==> src/rtl/dsa_uart_pkg.sv <==
// Shared command codes, handshake bytes, status and state encodings for the DSA UART link.
// Used by the host-side dsa_uart_host and by the FPGA-side responder.
package dsa_uart_pkg;

  localparam logic [7:0] CMD_CONFIG   = 8'h01;
  localparam logic [7:0] CMD_WRMEM    = 8'h02;
  localparam logic [7:0] CMD_RDMEM    = 8'h03;
  localparam logic [7:0] CMD_START    = 8'h04;
  localparam logic [7:0] CMD_STATUS   = 8'h05;
  localparam logic [7:0] CMD_COUNTERS = 8'h06;
  localparam logic [7:0] CMD_SETADDR  = 8'h07;
  localparam logic [7:0] CMD_RESET    = 8'h08;

  localparam logic [7:0] ACK_BYTE = 8'hAA;
  localparam logic [7:0] NAK_BYTE = 8'hFF;

  typedef enum logic [1:0] {
    STATUS_OK      = 2'b00,
    STATUS_NAK     = 2'b01,
    STATUS_PROTO   = 2'b10,
    STATUS_TIMEOUT = 2'b11
  } status_e;

  typedef enum logic [2:0] {
    S_IDLE,
    S_SEND_SYNC,
    S_SEND_CMD,
    S_SEND_PL,
    S_WAIT_ACK,
    S_RECV_DATA,
    S_DONE
  } state_e;

  function automatic logic cmd_known(input logic [7:0] cmd);
    return (cmd >= CMD_CONFIG) && (cmd <= CMD_RESET);
  endfunction

  // Commands followed by a 4-byte payload on tx.
  function automatic logic cmd_has_payload(input logic [7:0] cmd);
    return (cmd == CMD_CONFIG) || (cmd == CMD_WRMEM) || (cmd == CMD_SETADDR);
  endfunction

  // Commands whose ACK is followed by a 4-byte data word on rx.
  function automatic logic cmd_has_data(input logic [7:0] cmd);
    return (cmd == CMD_RDMEM) || (cmd == CMD_STATUS) || (cmd == CMD_COUNTERS);
  endfunction

endpackage

==> src/rtl/dsa_uart_host.sv <==
// Host-side command engine: frames SYNC+CMD(+payload) onto tx, then collects ACK/NAK and data from rx.
// Optional rx inactivity timeout is compiled in with DSA_UART_HOST_TIMEOUT_EN.
module dsa_uart_host
  import dsa_uart_pkg::*;
#(
  parameter logic [7:0]  SYNC_BYTE      = 8'h55,
  parameter int unsigned TIMEOUT_CYCLES = 1_000_000
) (
  input  logic        clk,
  input  logic        rst,
  input  logic        req_valid,
  output logic        req_ready,
  input  logic [7:0]  req_cmd,
  input  logic [31:0] req_payload,
  output logic        rsp_valid,
  output logic [1:0]  rsp_status,
  output logic [31:0] rsp_data,
  output logic        tx_valid,
  output logic [7:0]  tx_data,
  input  logic        tx_ready,
  input  logic        rx_valid,
  input  logic [7:0]  rx_data,
  output logic        busy
);

  state_e      state_reg, state_next;
  logic [7:0]  cmd_reg;
  logic [31:0] payload_reg;
  logic [31:0] acc_reg;
  logic [1:0]  cnt_reg;
  status_e     rsp_status_reg, fin_status;
  logic [31:0] rsp_data_reg, fin_data;

`ifdef DSA_UART_HOST_TIMEOUT_EN
  localparam logic [31:0] TMO_LAST = TIMEOUT_CYCLES - 1;
  logic [31:0] tmo_reg;
  logic        rx_take;
  logic        tmo_hit;

  assign rx_take = rx_valid && (state_reg == S_WAIT_ACK || state_reg == S_RECV_DATA);
  assign tmo_hit = !rx_valid && (tmo_reg == TMO_LAST) &&
                   (state_reg == S_WAIT_ACK || state_reg == S_RECV_DATA);
`endif

  assign req_ready  = (state_reg == S_IDLE);
  assign busy       = (state_reg != S_IDLE);
  assign rsp_valid  = (state_reg == S_DONE);
  assign rsp_status = rsp_status_reg;
  assign rsp_data   = rsp_data_reg;

  always_comb begin
    state_next = state_reg;
    tx_valid   = 1'b0;
    tx_data    = 8'h00;
    fin_status = STATUS_OK;
    fin_data   = 32'h0;
    case (state_reg)
      S_IDLE: begin
        if (req_valid) begin
          if (cmd_known(req_cmd)) begin
            state_next = S_SEND_SYNC;
          end else begin
            state_next = S_DONE;
            fin_status = STATUS_PROTO;
          end
        end
      end
      S_SEND_SYNC: begin
        tx_valid = 1'b1;
        tx_data  = SYNC_BYTE;
        if (tx_ready) state_next = S_SEND_CMD;
      end
      S_SEND_CMD: begin
        tx_valid = 1'b1;
        tx_data  = cmd_reg;
        if (tx_ready) state_next = cmd_has_payload(cmd_reg) ? S_SEND_PL : S_WAIT_ACK;
      end
      S_SEND_PL: begin
        tx_valid = 1'b1;
        tx_data  = payload_reg[{cnt_reg, 3'b000} +: 8];
        if (tx_ready && cnt_reg == 2'd3) state_next = S_WAIT_ACK;
      end
      S_WAIT_ACK: begin
        if (rx_valid) begin
          if (rx_data == ACK_BYTE) begin
            state_next = cmd_has_data(cmd_reg) ? S_RECV_DATA : S_DONE;
          end else if (rx_data == NAK_BYTE) begin
            state_next = S_DONE;
            fin_status = STATUS_NAK;
          end else begin
            state_next = S_DONE;
            fin_status = STATUS_PROTO;
          end
        end
      end
      S_RECV_DATA: begin
        if (rx_valid && cnt_reg == 2'd3) begin
          state_next = S_DONE;
          fin_data   = {rx_data, acc_reg[23:0]};
        end
      end
      S_DONE:  state_next = S_IDLE;
      default: state_next = S_IDLE;
    endcase
`ifdef DSA_UART_HOST_TIMEOUT_EN
    if (tmo_hit) begin
      state_next = S_DONE;
      fin_status = STATUS_TIMEOUT;
      fin_data   = acc_reg;
    end
`endif
  end

  always_ff @(posedge clk or posedge rst) begin
    if (rst) begin
      state_reg      <= S_IDLE;
      cmd_reg        <= 8'h00;
      payload_reg    <= 32'h0;
      acc_reg        <= 32'h0;
      cnt_reg        <= 2'd0;
      rsp_status_reg <= STATUS_OK;
      rsp_data_reg   <= 32'h0;
    end else begin
      state_reg <= state_next;
      if (state_reg == S_IDLE && req_valid) begin
        cmd_reg     <= req_cmd;
        payload_reg <= req_payload;
        acc_reg     <= 32'h0;
      end
      // Byte counter is shared by the payload and data phases and restarts on every state change.
      if (state_next != state_reg) begin
        cnt_reg <= 2'd0;
      end else if ((state_reg == S_SEND_PL && tx_ready) ||
                   (state_reg == S_RECV_DATA && rx_valid)) begin
        cnt_reg <= cnt_reg + 2'd1;
      end
      if (state_reg == S_RECV_DATA && rx_valid) begin
        acc_reg[{cnt_reg, 3'b000} +: 8] <= rx_data;
      end
      if (state_next == S_DONE && state_reg != S_DONE) begin
        rsp_status_reg <= fin_status;
        rsp_data_reg   <= fin_data;
      end
    end
  end

`ifdef DSA_UART_HOST_TIMEOUT_EN
  always_ff @(posedge clk or posedge rst) begin
    if (rst) begin
      tmo_reg <= 32'h0;
    end else if (state_next != state_reg || rx_take) begin
      tmo_reg <= 32'h0;
    end else begin
      tmo_reg <= tmo_reg + 32'h1;
    end
  end
`endif

endmodule
==> config.mk <==
export PLATFORM = ihp-sg13g2
export DESIGN_NAME = dsa_uart_host
export DESIGN_NICKNAME = d
export VERILOG_FILES = /design/src/rtl/dsa_uart_pkg.sv /design/src/rtl/dsa_uart_host.sv
export SDC_FILE = /design/constraint.sdc
export NUM_CORES = 1
export LEC_CHECK = 0
export BUFFER_PORTS_ARGS = -buffer_cell sg13g2_buf_2
export CAP_MARGIN = 25
export CORE_ASPECT_RATIO = 1.1
export CORE_UTILIZATION = 50
export DETAILED_ROUTE_END_ITERATION = 7
export GPL_ROUTABILITY_DRIVEN = 0
export MAX_ROUTING_LAYER = Metal4
export PLACE_DENSITY = 0.73
export SLEW_MARGIN = 20
export SYNTH_ARGS = -nofsm -noshare
export SYNTH_HDL_FRONTEND = slang
export SYNTH_SLANG_ARGS = --single-unit
==> constraint.sdc <==
create_clock -name clk -period 5.03 [get_ports clk]
set_clock_uncertainty 0.05 [all_clocks]
set_input_delay 0.503 -clock clk [delete_from_list [all_inputs] [get_ports clk]]
set_output_delay 0.503 -clock clk [all_outputs]
set_load 0.03 [all_outputs]
Yosys cells after proc, flatten, opt, wreduce, memory -nomap -nowiden
Index checks and enable logic that the tools add are counted.
Storage, ports and cells
  output and inout bits: 46
  bits of input ports: 53
  word-level logic and storage cells: 74
  register bits: 111
Operators by class
  equality and inequality tests: 18
  mux-type cells: 26
  reduce and logical (&&, ||, !) cells: 16
  shift operators: 3
  magnitude comparators: 2
  add/sub/neg operators: 2
Operator list (number)
  two-way mux 32 bit: 4
  bitwise mux 32 bit: 1
  variable shift 8 x 7 -> 32 bit (first input constant): 1
  indexed part select 32 x 6 -> 8 bit: 1
  indexed part select 8 x 7 -> 32 bit: 1
  equality test 8 x 3 -> 1 bit (second input constant): 3
  two-way mux 3 bit: 8
  case mux 8 bit (3 select lines): 1
  two-way mux 2 bit: 9
  case mux 3 bit (6 select lines): 1
  equality test 8 x 2 -> 1 bit (second input constant): 2
  equality test 8 bit (second input constant): 2
  equality test 3 bit (second input constant): 4
  equality test 8 x 1 -> 1 bit (second input constant): 1
  greater-or-equal comparator 8 x 1 -> 1 bit (second input constant): 1
  less-or-equal comparator 8 x 4 -> 1 bit (second input constant): 1
  logical AND 1 bit: 7
  negation 5 -> 7 bit: 1
  equality test 3 x 2 -> 1 bit (second input constant): 2
  logical OR 1 bit: 5
  case mux 2 bit (2 select lines): 1
  equality test 3 x 1 -> 1 bit (second input constant): 1
  logical NOT 3 bit: 1
  inequality test 3 bit: 1
  7 further kinds: 7

Longest topological paths before layout
  word-level depth: 9
  mapped depth: 9
  mapped depth without buffers: 5

Worst setup path after synthesis
OpenSTA, ideal clock, no wires.
  path type: reg-to-output
  start: register cnt_reg[0]
  end: output port tx_data[4]
  data arrival time: 1098 ps
  path buffers: 2
  stages on the path, launching flop included: 6
  setup slack: 3379 ps
  cell sequence: dfrbpq_1 > buf_4 > buf_1 > mux4_1 > o21ai_1 > a21oi_1
On the way
  word-level cells in the longest chain between the ends: 2
RTL lines
  start: declaration: RTL line dsa_uart_host.sv:30  | logic [1:0] cnt_reg;
  start signal: assignment: RTL line dsa_uart_host.sv:135  | cnt_reg <= cnt_reg + 2'd1;
  indexed part select 32 x 6 -> 8 bit: RTL line dsa_uart_host.sv:80  | tx_data = payload_reg[{cnt_reg, 3'b000} +: 8];
  case mux 8 bit (3 select lines): RTL line dsa_uart_host.sv:57  | case (state_reg)
  end: declaration: RTL line dsa_uart_host.sv:19  | output logic [7:0] tx_data,
No other way between the ends.

Worst setup path after layout
  start: register cnt_reg[0]
  end: output port tx_data[2]
The elaborated chain is that of the path after synthesis.

==> summary.txt <==
OUTCOME
--------------------------------------------------------------------------------
Status                                                              complete, but fails checks
Failing checks                                                      fanout limit

GLOBAL ROUTING
--------------------------------------------------------------------------------
Number of antenna violations at the first check in global routing              0
Global-route wire length before repair                                  26800 um
Largest net degree at the start of global routing                             17
Number of global-route vias before repair                                   3998
Overall Global Routing Usage                                               11.3%
Grt total ovfl                                                                 0

FLOORPLAN
--------------------------------------------------------------------------------
I/O pin total                                                                 99
Overall die area                                                     28400 sq um
Std-Cell Core Area                                                   17200 sq um
Tap Cells                                                                      0
Die Height                                                                175 um
Initial standard-cell utilization of the core                              51.7%
X dimension of the die                                                    162 um
Number of placement rows                                                      36

FINAL LAYOUT
--------------------------------------------------------------------------------
Area growth from synthesis to layout                                       14.1%
Number of nets at the end of the flow                                        645
Share of layout cells above drive strength 1                               20.7%
Number of diodes added for antenna fixing                                      0
Final instance area                                                  10200 sq um

ROUTE
--------------------------------------------------------------------------------
Post-route DRC                                                                 0
Routed wl Metal4                                                          530 um
First DRT Iteration DRCs                                                     225
Drt via density                                                             6.29
Final antenna-violating net count                                              0
Detail-routed net length per standard cell                               28.5 um
First-pass detailed-route iteration total                                      5
Metal2 wire length                                                       9050 um
Via count                                                                   3770
Overall routed net length                                               17100 um
Highest routed layer                                                      Metal4
Routed length on Metal3                                                  7480 um

STA
--------------------------------------------------------------------------------
Final max-slew violation count                                                 0
Number of setup violations in the final report                                 0
Number of max-fanout violations in the final report                            1
Post-Route Setup TNS                                                        0 ps
Post-layout worst setup margin                                           2930 ps
Max-Slew Margin vs Limit                                                   83.1%
Post-route clock period utilization                                        41.8%
Number of hold-slack violations in the final timing report                     0
Unrepaired setup endpoints after global routing                               no
Worst-margin pin slew                                                     425 ps
Max Fclk                                                                 476 MHz
Post-layout minimum cycle time                                           2100 ps

SYNTHESIS
--------------------------------------------------------------------------------
Fraction of synthesized cell area taken by the top area cell type          56.6%
Syn Inst Count                                                               454
Flip-flop and latch count after synthesis                                    103
Dominant register cell in the synthesized netlist                   sg13g2_dfrbpq_1
Synth area leaders                                                  sg13g2_dfrbpq_1 (57%), sg13g2_nand2_1 (8.8%), sg13g2_mux2_1 (8.3%), sg13g2_o21ai_1 (5.9%), sg13g2_mux4_1 (3.4%)
Yosys cell types                                                              34
Yosys Warn Count                                                               1
Post-Syn Area per Cell                                                19.6 sq um
Synthesized cell area                                                 8910 sq um
Syn Nets                                                                     507
Most area-hungry cell type in the Yosys netlist                     sg13g2_dfrbpq_1
Share of the yosys chip area belonging to registers                        56.6%

FLOW RUN
--------------------------------------------------------------------------------
Max-Cap Viols                                                                  0

PLACE
--------------------------------------------------------------------------------
Cell area after placement                                             9730 sq um
Setup slack at placement                                                 2880 ps
Placed wire-length estimate                                             13500 um
Buffers added on ports                                                        98

CLOCK TREE
--------------------------------------------------------------------------------
CTS Buf Count                                                                 17
Number of buffers on the longest clock path                                    2
CTS root buffer                                                     sg13g2_buf_4
Setup fix buffers added after clock tree synthesis                             0
TritonCTS clock tree                                                        done
Number of clock sinks                                                        103
Clock latency on the worst-skew pair                                      330 ps
H-tree depth reported by CTS                                                   4
Post-cts gate resize count                                                     0
Worst-path clk slew                                                        40 ps
Hold buffers post-CTS                                                          0

CRITICAL PATH
--------------------------------------------------------------------------------
Peak fanout along the critical path                                            8
Slowest CP cell                                                     sg13g2_buf_1
Endpoint arrival time on the critical path                               1550 ps
Largest stage delay on the critical path                                  350 ps
Crit-path cells                                                     buf_1 > mux4_1 > o21ai_1 > a21oi_1 > buf_2
Capturing point of the worst reg2reg path                           rsp_data[28]$_DFFE_PP0P_
Setup slack, reg-to-reg                                                  2970 ps
Launching point of the worst reg2reg path                           state_reg[2]$_DFF_PP0_
Crit Path Class                                                          reg2out
Element type at the critical path start                                 register
Required time at the worst-slack endpoint                                4480 ps
Worst-case reg-to-reg path depth                                               8
Crit. End Element                                                    output port

HOLD PATH
--------------------------------------------------------------------------------
Number of instances on the worst hold path                                     2
Path type of the worst min-delay path                                    reg2reg
Worst Hold Endpoint                                                 rsp_data[2]$_DFFE_PP0P_
Startpoint of the lowest-slack hold path                            acc_reg[2]$_DFF_PP0_

PWR
--------------------------------------------------------------------------------
Largest vdd supply drop                                                  2.97 mV
Leakage power summed over all cells                                     0.502 uW
Areal power density over the cells                                   234 nW/um^2

kinds of logic (layout without fill, tap and decap cells):
logic type      Yosys count  in the layout  share of synthesized area (%)
mux                      51             51                           12.2
buf+inv                  45            190                           5.86
compound gates           88             88                           9.40
xor+xnor                  2              2                          0.326
simple gates            165            165                           15.6
flops                   103            103                           56.6
worst max-delay path, delay by kind of cell, from the launching register on:
kind | cells | cell delay (ps)
compound gates | 2 | 190
flops | 1 | 200
buf+inv | 2 | 480
mux | 1 | 340
area by class of cell:
| cell class | count | area (sq um) |
|---|---|---|
| inverters | 16 | 87.1 |
| flip-flops and latches | 103 | 5050 |
| fillers | 909 | 7080 |
| clock buffers | 17 | 392 |
| repair buffers | 148 | 1250 |
| multi-input cells | 306 | 3340 |
| clock inverters | 9 | 49.0 |
placed cells by master (no fill, tap or decap):
cell type        instances
sg13g2_nand2b_2          1
sg13g2_a21o_1            4
sg13g2_a221oi_1          1
sg13g2_nor3_1            4
sg13g2_xor2_1            1
sg13g2_buf_2            98
sg13g2_nand2b_1          3
sg13g2_mux2_1           41
sg13g2_nor2b_1           6
sg13g2_inv_1            25
sg13g2_and2_1            4
sg13g2_buf_1            50
sg13g2_dfrbpq_1        103
sg13g2_nand4_1           7
sg13g2_nand3_1           3
sg13g2_nor4_1            2
sg13g2_buf_8            16
sg13g2_a21oi_1          14
sg13g2_or3_1             1
sg13g2_buf_4             1
sg13g2_o21ai_1          58
sg13g2_nor3_2            3
sg13g2_nand3b_1          2
sg13g2_mux4_1            8
sg13g2_nor2_1           13
sg13g2_xnor2_1           1
sg13g2_nor2_2            1
sg13g2_mux2_2            2
sg13g2_a22oi_1          11
sg13g2_or4_1             5
sg13g2_nor4_2            2
sg13g2_nand2_1         108
synthesized netlist by cell type, drive strengths merged, types with 2 or more instances:
master and count:
nand2b 4, nor2b 6, and2 4, o21ai 58, nor2 14, dlygate4sd2 3
or4 5, a21oi 14, nand3 3, inv 16, nor4 4, buf 26
nor3 7, dfrbpq 103, nand4 7, mux2 43, nand2 108, a22oi 11
a21o 4, mux4 8, nand3b 2
stage by stage:
stage          power (uW)  cells  util (%)  hold WS [ps]
3_3_place_gp         1930    573      56.4           220
6_report             2380    599      59.0           233
4_1_cts              2390    599      59.0           233
2_1_floorplan        1850    454         -           212
5_1_grt              2480    599      59.0           245
3_5_place_dp         1940    573      56.4           223
worst max-delay path by stage:
stage / endpoint / from / cells after the start / slack (ps)
global route: rsp_data[23]$_DFFE_PP0P_ / state_reg[2]$_DFF_PP0_ / 8 / 2770
floorplan: acc_reg[0]$_DFF_PP0_ / rst / 1 / 2500
global placement: rsp_data[6]$_DFFE_PP0P_ / req_cmd[4] / 9 / 2960
CTS: tx_data[2] / cnt_reg[0]$_DFFE_PP0P_ / 5 / 2890
finish: tx_data[2] / cnt_reg[0]$_DFFE_PP0P_ / 5 / 2930
detailed placement: rsp_data[6]$_DFFE_PP0P_ / req_cmd[4] / 9 / 2880
where the power goes:
group	switching [uW]	internal [uW]	total, uW
Sequential	76.6	1350	1430
Combinational	259	247	505
Clock	202	245	448
Total	537	1840	2380
per-layer routing:
layer | vias up | GRT usage [%]
Metal5 | - | -
Metal4 | 0 | 0.0788
Metal3 | 109 | 12.9
Metal2 | 1716 | 20.6
Metal1 | 1945 | -
Note: power is estimated with default switching activity, not from simulation.
